### config.mk
export PLATFORM = ihp-sg13g2
export DESIGN_NAME = tia_hcount
export DESIGN_NICKNAME = d
export VERILOG_FILES = /design/src/rtl/tia_hcount_pkg.sv /design/src/rtl/tia_phase_gen.sv /design/src/rtl/tia_hcount.sv
export SDC_FILE = /design/constraint.sdc
export NUM_CORES = 1
export LEC_CHECK = 0
export BUFFER_PORTS_ARGS = -buffer_cell sg13g2_buf_2
export CAP_MARGIN = 20
export CORE_MARGIN = 24
export CORE_UTILIZATION = 31
export CTS_BUF_LIST = sg13g2_buf_8
export CTS_CLUSTER_DIAMETER = 30
export DETAILED_ROUTE_END_ITERATION = 7
export GPL_TIMING_DRIVEN = 0
export PLACE_DENSITY = 0.5
export RECOVER_POWER = 50
export SLEW_MARGIN = 30
export SYNTH_ARGS = -nofsm -noshare
export SYNTH_HDL_FRONTEND = slang
export SYNTH_SLANG_ARGS = --single-unit
export TNS_END_PERCENT = 30
### constraint.sdc
create_clock -name clk -period 1.9 [get_ports clk]
set_input_delay 0.285 -clock clk [delete_from_list [all_inputs] [get_ports clk]]
set_output_delay 0.285 -clock clk [all_outputs]
set_load 0.05 [all_outputs]
### src/rtl/tia_hcount_pkg.sv
// Shared definitions for the TIA horizontal counter: LFSR step function and
// the decode patterns, derived from step indices so they stay consistent.
package tia_hcount_pkg;

    localparam int STEP_W = 6;

    localparam int END_STEP  = 56;
    localparam int SHS_STEP  = 4;
    localparam int RHS_STEP  = 8;
    localparam int RCB_STEP  = 12;
    localparam int RHB_STEP  = 16;
    localparam int LRHB_STEP = 18;
    localparam int CNT_STEP  = 36;

    typedef logic [STEP_W-1:0] lfsr_t;

    // XNOR feedback (x^6 + x^5 + 1); all-ones is the lockup state and never reached from zero
    function automatic lfsr_t lfsr_next(input lfsr_t s);
        return {s[STEP_W-2:0], ~(s[STEP_W-1] ^ s[STEP_W-2])};
    endfunction

    function automatic lfsr_t lfsr_at(input int n);
        lfsr_t s;
        s = '0;
        for (int i = 0; i < n; i++) begin
            s = lfsr_next(s);
        end
        return s;
    endfunction

    localparam lfsr_t END_PAT  = lfsr_at(END_STEP);
    localparam lfsr_t SHS_PAT  = lfsr_at(SHS_STEP);
    localparam lfsr_t RHS_PAT  = lfsr_at(RHS_STEP);
    localparam lfsr_t RCB_PAT  = lfsr_at(RCB_STEP);
    localparam lfsr_t RHB_PAT  = lfsr_at(RHB_STEP);
    localparam lfsr_t LRHB_PAT = lfsr_at(LRHB_STEP);
    localparam lfsr_t CNT_PAT  = lfsr_at(CNT_STEP);

endpackage

### src/rtl/tia_phase_gen.sv
// Two-bit colour-clock phase counter producing the hphi1/hphi2 strobes and
// the step-boundary qualifier (high during phase 3, so the next edge starts a step).
module tia_phase_gen (
    input  logic clk,
    input  logic reset,
    output logic hphi1,
    output logic hphi2,
    output logic boundary
);

    logic [1:0] phase;

    // Strobes are registered on the edge that moves the phase to 0 and 2
    always_ff @(posedge clk or posedge reset) begin
        if (reset) begin
            phase <= 2'd0;
            hphi1 <= 1'b0;
            hphi2 <= 1'b0;
        end else begin
            phase <= phase + 2'd1;
            hphi1 <= (phase == 2'd3);
            hphi2 <= (phase == 2'd1);
        end
    end

    assign boundary = (phase == 2'd3);

endmodule

### src/rtl/tia_hcount.sv
// TIA horizontal sync counter: 57-step LFSR, 4 colour clocks per step, with
// HSYNC/HBLANK/burst/centre/eol decode. Optional debug step index: TIA_HCOUNT_STEP_EN.
module tia_hcount
    import tia_hcount_pkg::*;
(
    input  logic              clk,
    input  logic              reset,
    input  logic              rsync,
    input  logic              hmove,
    output logic              hphi1,
    output logic              hphi2,
    output logic [STEP_W-1:0] hcount,
    output logic              hsync,
    output logic              hblank,
    output logic              burst,
    output logic              center,
    output logic              eol
`ifdef TIA_HCOUNT_STEP_EN
    ,
    output logic [STEP_W-1:0] step
`endif
);

    logic  boundary;
    logic  wrap;
    logic  rsync_pend;
    logic  hmove_latch;
    lfsr_t lfsr;
    lfsr_t lfsr_nxt;

    tia_phase_gen u_phase (
        .clk      (clk),
        .reset    (reset),
        .hphi1    (hphi1),
        .hphi2    (hphi2),
        .boundary (boundary)
    );

    // An rsync arriving on the boundary edge itself wraps immediately, so it never leaves a pending request
    assign wrap     = boundary && (rsync_pend || rsync || (lfsr == END_PAT));
    assign lfsr_nxt = wrap ? '0 : lfsr_next(lfsr);
    assign hcount   = lfsr;

    // Flags decode the next LFSR value so they move on the same edge as hcount
    always_ff @(posedge clk or posedge reset) begin
        if (reset) begin
            lfsr        <= '0;
            rsync_pend  <= 1'b0;
            hmove_latch <= 1'b0;
            hsync       <= 1'b0;
            hblank      <= 1'b1;
            burst       <= 1'b0;
            center      <= 1'b0;
            eol         <= 1'b0;
        end else begin
            center <= 1'b0;
            eol    <= 1'b0;

            if (boundary) begin
                rsync_pend <= 1'b0;
            end else if (rsync) begin
                rsync_pend <= 1'b1;
            end

            if (hmove) begin
                hmove_latch <= 1'b1;
            end else if (wrap) begin
                hmove_latch <= 1'b0;
            end

            if (boundary) begin
                lfsr   <= lfsr_nxt;
                eol    <= wrap;
                center <= (lfsr_nxt == CNT_PAT);

                if (wrap) begin
                    hblank <= 1'b1;
                end else if ((lfsr_nxt == RHB_PAT) && !hmove_latch) begin
                    hblank <= 1'b0;
                end else if (lfsr_nxt == LRHB_PAT) begin
                    hblank <= 1'b0;
                end

                if (lfsr_nxt == SHS_PAT) begin
                    hsync <= 1'b1;
                end else if (lfsr_nxt == RHS_PAT) begin
                    hsync <= 1'b0;
                end

                if (lfsr_nxt == RHS_PAT) begin
                    burst <= 1'b1;
                end else if (lfsr_nxt == RCB_PAT) begin
                    burst <= 1'b0;
                end
            end
        end
    end

`ifdef TIA_HCOUNT_STEP_EN
    always_ff @(posedge clk or posedge reset) begin
        if (reset) begin
            step <= '0;
        end else if (boundary) begin
            step <= wrap ? '0 : step + 6'd1;
        end
    end
`endif

endmodule
==> summary.md, run 1 <==
| Metric | Value |
|---|---|
| Max Slew Vio Count | 0 |
| Syn_nets | 78 |
| Die area | 13100 sq um |
| Most frequent cell after synthesis | dfrbpq_1 |
| Num CTS Buffers | 5 |
| Top Metal Used | Metal4 |
| ANT nets after route | 0 |
| RSZ-0062 raised after global routing | false |
| Tap Cells | 0 |
| Status | finished clean |
| Setup violators final | 0 |
| Core Region | ~4000 sq um |
| Synth top cells by count | dfrbpq_1, o21ai_1, nand2_1, nor2_1, inv_1 |
| Largest fanout on the critical path | 8 |
| WL/cell | around 25 um |
| CTS tree | done |
| Nets@finish | between 100 and 150 |
| Worst VDD drop | 2610 uV |
| CTS H-tree depth | 2 |
| Post-DP HPWL | 1.86 mm |
| Max-fanout violation count | 0 |
| CP Buf/Inv Count | 3 |
| Period utilization | 0.479 |
| Lkg Pwr | between 150 and 200 nW |
| WL Metal3 | approximately 1.2 mm |
| First-pass GRT wire length | around 3.9 mm |
| Sequential cell area | approximately 830 sq um |
| Vias in the first global route | between 600 and 700 |
| Critical Path AT | between 0.9 and 1 ns |
| Worst Setup Start Kind | flop |
| Antenna violations before repair | 0 |
| Die height | 114 um |
| Max transition margin | 0.906 |
| Die X | between 100 and 150 um |
| Hold_buf cts | 0 |
| Post-CTS sizing | 0 |
| DRC Markers | 0 |
| Slowest CP cell | dfrbpq_1 |
| CTS Buffer Depth | 2 |
| Rows | 16 |
| Pin count of the biggest net entering global routing | 9 |
| Layout cell share with drive strength beyond 1 | 0.228 |
| Post-Syn Area | 1360 sq um |
| Clock Skews | around 0.0018 ns |
| Critical Path RT | 1.91 ns |
| Post-synth top area cell | dfrbpq_1 |
| Tot GR Track Use | 0.0298 |
| Slowest stage delay, CP | approximately 0.21 ns |
| Top cells by area, synth | dfrbpq_1, o21ai_1, nand2_1, nor2_1, nand3_1 |
| Ports | 17 |
| Final TNS setup | 0 ns |
| Peak Freq | ~1100 MHz |
| Pwr/cell area | 482 nW/um^2 |
| Area occupied by multi-input gates | about 460 sq um |
| Synthesized instance count | 74 |
| # fillers | ~270 |
| Grt ovf | 0 |
| Ys Warns | 1 |
| CP Capture Type | flop |
| Initial Utilization | 0.340 |
| Min cycle time layout | just over 0.9 ns |
| Syn-to-layout area delta | 21.7% |
| Final Wtd Congestion | between 0.4 and 0.5 |
| Final Hold Slack | 0.284 ns |
| Reg-to-reg slack, setup | about 0.99 ns |
| Via/cell ratio | approximately 5.7 |
| Slew at the pin closest to its max-slew limit | 0.234 ns |
| Clk sinks | 17 |
| Clock root cell | buf_8 |
| Final wirelength | about 2.5 mm |
| Total number of vias | ~580 |
| Clk slew on worst S/H paths | roughly 0.02 ns |
| Worst skew pair latency | approximately 0.14 ns |
| Pre-antenna DRT Iters | 4 |
| IO buf count | 16 |
| Routed length on Metal2 | 1.29 mm |
| Final Hold Viols | 0 |
| CP cell instances | nand2_2, inv_4, buf_8, buf_1, nand2_1, o21ai_1 |
| Sequential area share after synthesis | 0.612 |
| Metal4 routed WL | 18 um |
| N_diodes | 0 |
| Syn_area_per_cell | about 18 sq um |
| Number of synthesized register bits | 17 |
| Tightest Hold Check Type | flop to flop |
| CP delay by family, top | buffers and inverters |
| Distinct cells, synth | 25 |
| Max Cap Viol | 0 |
| Top FF cell, synth | dfrbpq_1 |
| Post-CTS setup buffer count | 0 |
| Share of the synthesized area in the top cell type | 0.612 |
| Kind of critical path | flop to flop |
| Number of DRC markers in iteration 0 | 36 |
[state kept, by name (all words and copies together), names as in the netlist]
register	flops
burst	1
hmove_latch	1
hcount	6
u_phase.hphi2	1
u_phase.phase	2
hblank	1
center	1
hsync	1
rsync_pend	1
eol	1
u_phase.hphi1	1
[area by class of cell]
class,instances,area share
Buffer,1,0.0142
Clock buffer,5,0.0712
Clock inverter,3,0.00986
Inverter,7,0.0263
Multi-Input combinational cell,49,0.278
Sequential cell,17,0.503
Timing Repair Buffer,19,0.0975
[routing by layer]
metal	GRT usage	up-vias
Metal1	-	313
Metal2	0.0746	256
Metal3	0.0479	6
Metal4	0	0
Metal5	0	-
[cell usage in the layout, fill, tap and decap left out, types with 2 or more instances in the layout]
master,count
nand2b_1,2
nor4_1,2
nand3_1,4
nand2_1,8
inv_1,9
buf_8,6
buf_2,13
o21ai_1,9
nor2_1,7
a21oi_1,3
buf_1,6
dfrbpq_1,17
[path summary, 6_finish.rpt]
kind,from,endpoint,cells after the start
max in group asynchronous,reset,u_phase.phase[0]$_DFF_PP0_,3
worst max-delay path,u_phase.phase[1]$_DFF_PP0_,hcount[4]$_DFFE_PP0P_,6
worst max register to register,u_phase.phase[1]$_DFF_PP0_,hcount[4]$_DFFE_PP0P_,6
min in group asynchronous,reset,rsync_pend$_DFFE_PP0P_,2
worst min-delay path,u_phase.phase[1]$_DFF_PP0_,u_phase.hphi2$_DFF_PP0_,1
worst min register to register,u_phase.phase[1]$_DFF_PP0_,u_phase.hphi2$_DFF_PP0_,1
[power breakdown]
group,internal (mW),total [mW],switching (mW)
Sequential,0.484,0.485,0.00148
Combinational,0.00358,0.0133,0.00975
Clock,0.198,0.300,0.101
Total,0.685,0.798,0.112
[kinds of logic (layout without fill, tap and decap cells)]
group                  after synthesis  in the layout  share of synthesized area
flip-flops                          17             17                      0.612
XOR/XNOR                             2              2                     0.0213
AND/OR/NAND/NOR                     33             33                      0.220
AO/OA/AOI/OAI                       14             14                     0.0973
buffers and inverters                8             35                     0.0493
[stage by stage]
step | instance area, sq um | instances | power [mW] | setup WS (ns) | util
final | 1660 | 101 | 0.798 | 0.990 | 0.413
after global routing | 1660 | 101 | 0.827 | 0.913 | 0.413
after CTS | 1660 | 101 | 0.806 | 0.975 | 0.415
after detailed placement | 1530 | 93 | 0.503 | 0.925 | 0.381
after global placement | 1510 | 90 | 0.501 | 0.928 | 0.376
after floorplan | 1360 | 74 | 0.496 | 0.982 | -
Power figures use the tool's default switching activity.
==> run 2: changes to the inputs <==
--- a/config.mk
+++ b/config.mk
@@ -5,6 +5,7 @@
 export SDC_FILE = /design/constraint.sdc
 export NUM_CORES = 1
 export LEC_CHECK = 0
+export ABC_AREA = 1
 export BUFFER_PORTS_ARGS = -buffer_cell sg13g2_buf_2
 export CAP_MARGIN = 20
 export CORE_MARGIN = 24
==> constraint.sdc (replaced) <==
create_clock -name clk -period 0.94 [get_ports clk]
set_input_delay 0.141 -clock clk [delete_from_list [all_inputs] [get_ports clk]]
set_output_delay 0.141 -clock clk [all_outputs]
set_load 0.05 [all_outputs]
==> run 2 against run 1 <==
Count of clock-buffer cells in the layout did not move. Total power rose by 100%. Routed wire length rose by 7.6%. First-iteration DRC count fell by 8.3%. Worst setup slack got worse by 0.97 ns. Utilization rose by 5.1 points. Area after synthesis fell by 0.27%. Sequential share of layout area fell by 4.4 points. Critical path type unchanged. Synthesized cell count rose by 6.8%. Sequential power rose by 100%. Global-route usage fell by 0.089 points.
==> summary.md, run 2 <==
| Metric | Value |
|---|---|
| Kind of critical path | flop to flop |
| First-pass GRT wire length | 3.78 mm |
| Share of the synthesized area in the top cell type | 0.614 |
| Min cycle time layout | approximately 0.92 ns |
| Lkg Pwr | around 140 nW |
| N_diodes | 0 |
| Clock Skews | about 0.0018 ns |
| Syn_nets | 83 |
| Reg-to-reg slack, setup | between 0.02 and 0.025 ns |
| Nets@finish | about 120 |
| Antenna violations before repair | 0 |
| Int Power | between 1 and 1.5 mW |
| Routed length on Metal2 | between 1.5 and 2 mm |
| Placed inst area | 1540 sq um |
| FF-to-FF Start | hcount[1]$_DFFE_PP0P_ |
| Area occupied by multi-input gates | 470 sq um |
| Core Region | around 4000 sq um |
| Slew at the pin closest to its max-slew limit | approximately 0.23 ns |
| Max Cap Viol | 0 |
| R2R Path End | hsync$_DFFE_PP0P_ |
| Leading cell type in the layout, fill and taps excluded | buf_1 |
| Post-synth top area cell | dfrbpq_1 |
| CTS tree | done |
| Hold-critical path depth | 2 |
| Syn-to-layout area delta | 36.1% |
| Top cells by area, synth | dfrbpq_1, inv_1, nand2_1, o21ai_1, nand2_2 |
| Worst r2r path cells | 9 |
| Placed insts | between 90 and 100 |
| DRC Markers | 0 |
| Most frequent cell after synthesis | dfrbpq_1 |
| Pin count of the biggest net entering global routing | 9 |
| Peak Freq | ~1100 MHz |
| CTS Buffer Depth | 2 |
| Final Hold Slack | ~0.17 ns |
| Post-DP HPWL | approximately 1.9 mm |
| Metal4 routed WL | around 22 um |
| Tightest Hold Check Type | input port to flop |
| Num CTS Buffers | 5 |
| Sequential cell area | approximately 850 sq um |
| Net Sw Frac | 0.134 |
| Number of synthesized register bits | 17 |
| Finished Layout Cells | 121 |
| Largest fanout on the critical path | 4 |
| Via/cell ratio | ~5 |
| Synth top cells by count | dfrbpq_1, inv_1, nand2_1, nor2_1, o21ai_1 |
| Final TNS setup | 0 ns |
| Tap Cells | 0 |
| Worst VDD drop | roughly 6700 uV |
| Post-Syn Area | ~1400 sq um |
| Post-route cell area | 1850 sq um |
| Tot GR Track Use | 0.0290 |
| Design Power | 1.60 mW |
| CP Capture Type | flop |
| Commonest cells after routing, fill and taps aside | buf_1, inv_1, dfrbpq_1, buf_2 |
| Distinct cells, synth | 18 |
| Rows | 16 |
| WL/cell | approximately 22 um |
| Clk slew on worst S/H paths | about 0.020 ns |
| Max transition margin | 0.910 |
| Max reg flops | 6 |
| Max Slew Vio Count | 0 |
| Clk sinks | 17 |
| Status | finished clean |
| Number of DRC markers in iteration 0 | 33 |
| CTS H-tree depth | 2 |
| Critical Path RT | approximately 0.96 ns |
| IO buf count | 16 |
| Die height | roughly 110 um |
| Grt ovf | 0 |
| Top FF cell, synth | dfrbpq_1 |
| Initial Utilization | 0.341 |
| RSZ-0062 raised after global routing | true |
| Top Metal Used | Metal4 |
| Period utilization | 0.977 |
| Sequential area share after synthesis | 0.614 |
| Max-fanout violation count | 0 |
| Pwr/cell area | 869 nW/um^2 |
| Ports | 17 |
| Synthesized instance count | between 70 and 80 |
| Final wirelength | approximately 2.7 mm |
| Clock root cell | buf_8 |
| Worst Setup Start Kind | flop |
| ANT nets after route | 0 |
| Final Wtd Congestion | between 0.4 and 0.5 |
| Hold_buf cts | 0 |
| Worst skew pair latency | around 0.14 ns |
| Pre-antenna DRT Iters | 3 |
| Syn_area_per_cell | ~17 sq um |
| Psw | between 200 and 250 uW |
| Setup violators final | 0 |
| Critical Path AT | around 0.94 ns |
| Die area | 13000 sq um |
| Sequential power share | 0.613 |
| WL Metal3 | around 1.2 mm |
| Die X | about 110 um |
| Crit path to | hsync$_DFFE_PP0P_ |
| # fillers | roughly 260 |
| Vias in the first global route | ~590 |
| Ys Warns | 1 |
| Part of the power in combinational logic | 0.016 |
| Layout cell share with drive strength beyond 1 | 0.339 |
| Worst setup path start | hcount[1]$_DFFE_PP0P_ |
| Clock share of power | 0.371 |
| Total number of vias | roughly 600 |
| Final Hold Viols | 0 |
[run 2: changes by cell type after synthesis, sizes merged, moves of 2 or more]
cell and delta:
nand2 +6, nor2 +2, inv +9, a21oi -2, o21ai -2, nand3 -2
[run 2: metal layers]
metal | vias to the layer above | GRT usage
Metal4 | 0 | 0
Metal2 | 256 | 0.0720
Metal5 | - | 0
Metal1 | 344 | -
Metal3 | 4 | 0.0468
[run 2: critical path: stages, from the launching register on]
cell	delay (ns)
dfrbpq_2	0.19
nand2_2	0.04
inv_2	0.02
nand3_1	0.04
nand2_2	0.06
nor2_2	0.08
nand2_2	0.11
nor2_2	0.08
nand2b_2	0.06
a21o_1	0.11
[run 2: final cells by class]
| class | count | area share |
|---|---|---|
| clock buffer | 5 | 0.0639 |
| clock inverter | 3 | 0.00884 |
| inverter | 16 | 0.0511 |
| multi-input combinational | 46 | 0.254 |
| sequential | 17 | 0.459 |
| timing repair buffer | 34 | 0.163 |
[run 2: power by group through the flow]
| stage | clock, mW | combinational (mW) | sequential (mW) |
|---|---|---|---|
| detailed placement | 0 | 0.0252 | 0.989 |
| global placement | 0 | 0.0223 | 0.989 |
| CTS | 0.608 | 0.0255 | 0.981 |
| global route | 0.639 | 0.0292 | 0.983 |
| floorplan | 0 | 0.0122 | 0.990 |
| finish | 0.596 | 0.0257 | 0.983 |
[run 2: cell families after synthesis]
family                 Yosys count  share of synthesized area
AND/OR/NAND/NOR                 34                      0.226
flip-flops                      17                      0.614
buffers and inverters           16                     0.0668
AO/OA/AOI/OAI                   10                     0.0722
XOR/XNOR                         2                     0.0214
[run 2: timing repair]
item | in CTS | in global routing
endpoints found under the setup margin | 3 | 3
gates resized for setup | 4 | 8
pin swaps | 1 | 6
setup buffers | 1 | 14
[run 2: through the flow]
| stage | utilization | worst slack, ns |
|---|---|---|
| floorplan | - | -0.0131 |
| global placement | 0.382 | -0.0374 |
| detailed placement | 0.388 | -0.151 |
| CTS | 0.428 | 0.000599 |
| global route | 0.464 | -0.0468 |
| finish | 0.464 | 0.0216 |
[run 2: worst min-delay path by stage]
stage | start | to | slack [ns]
floorplan | hmove | hmove_latch$_DFFE_PP0P_ | 0.24
global placement | u_phase.phase[0]$_DFF_PP0_ | u_phase.phase[1]$_DFF_PP0_ | 0.28
detailed placement | u_phase.phase[1]$_DFF_PP0_ | u_phase.phase[1]$_DFF_PP0_ | 0.28
CTS | hmove | hmove_latch$_DFFE_PP0P_ | 0.17
global route | hmove | hmove_latch$_DFFE_PP0P_ | 0.18
finish | hmove | hmove_latch$_DFFE_PP0P_ | 0.17
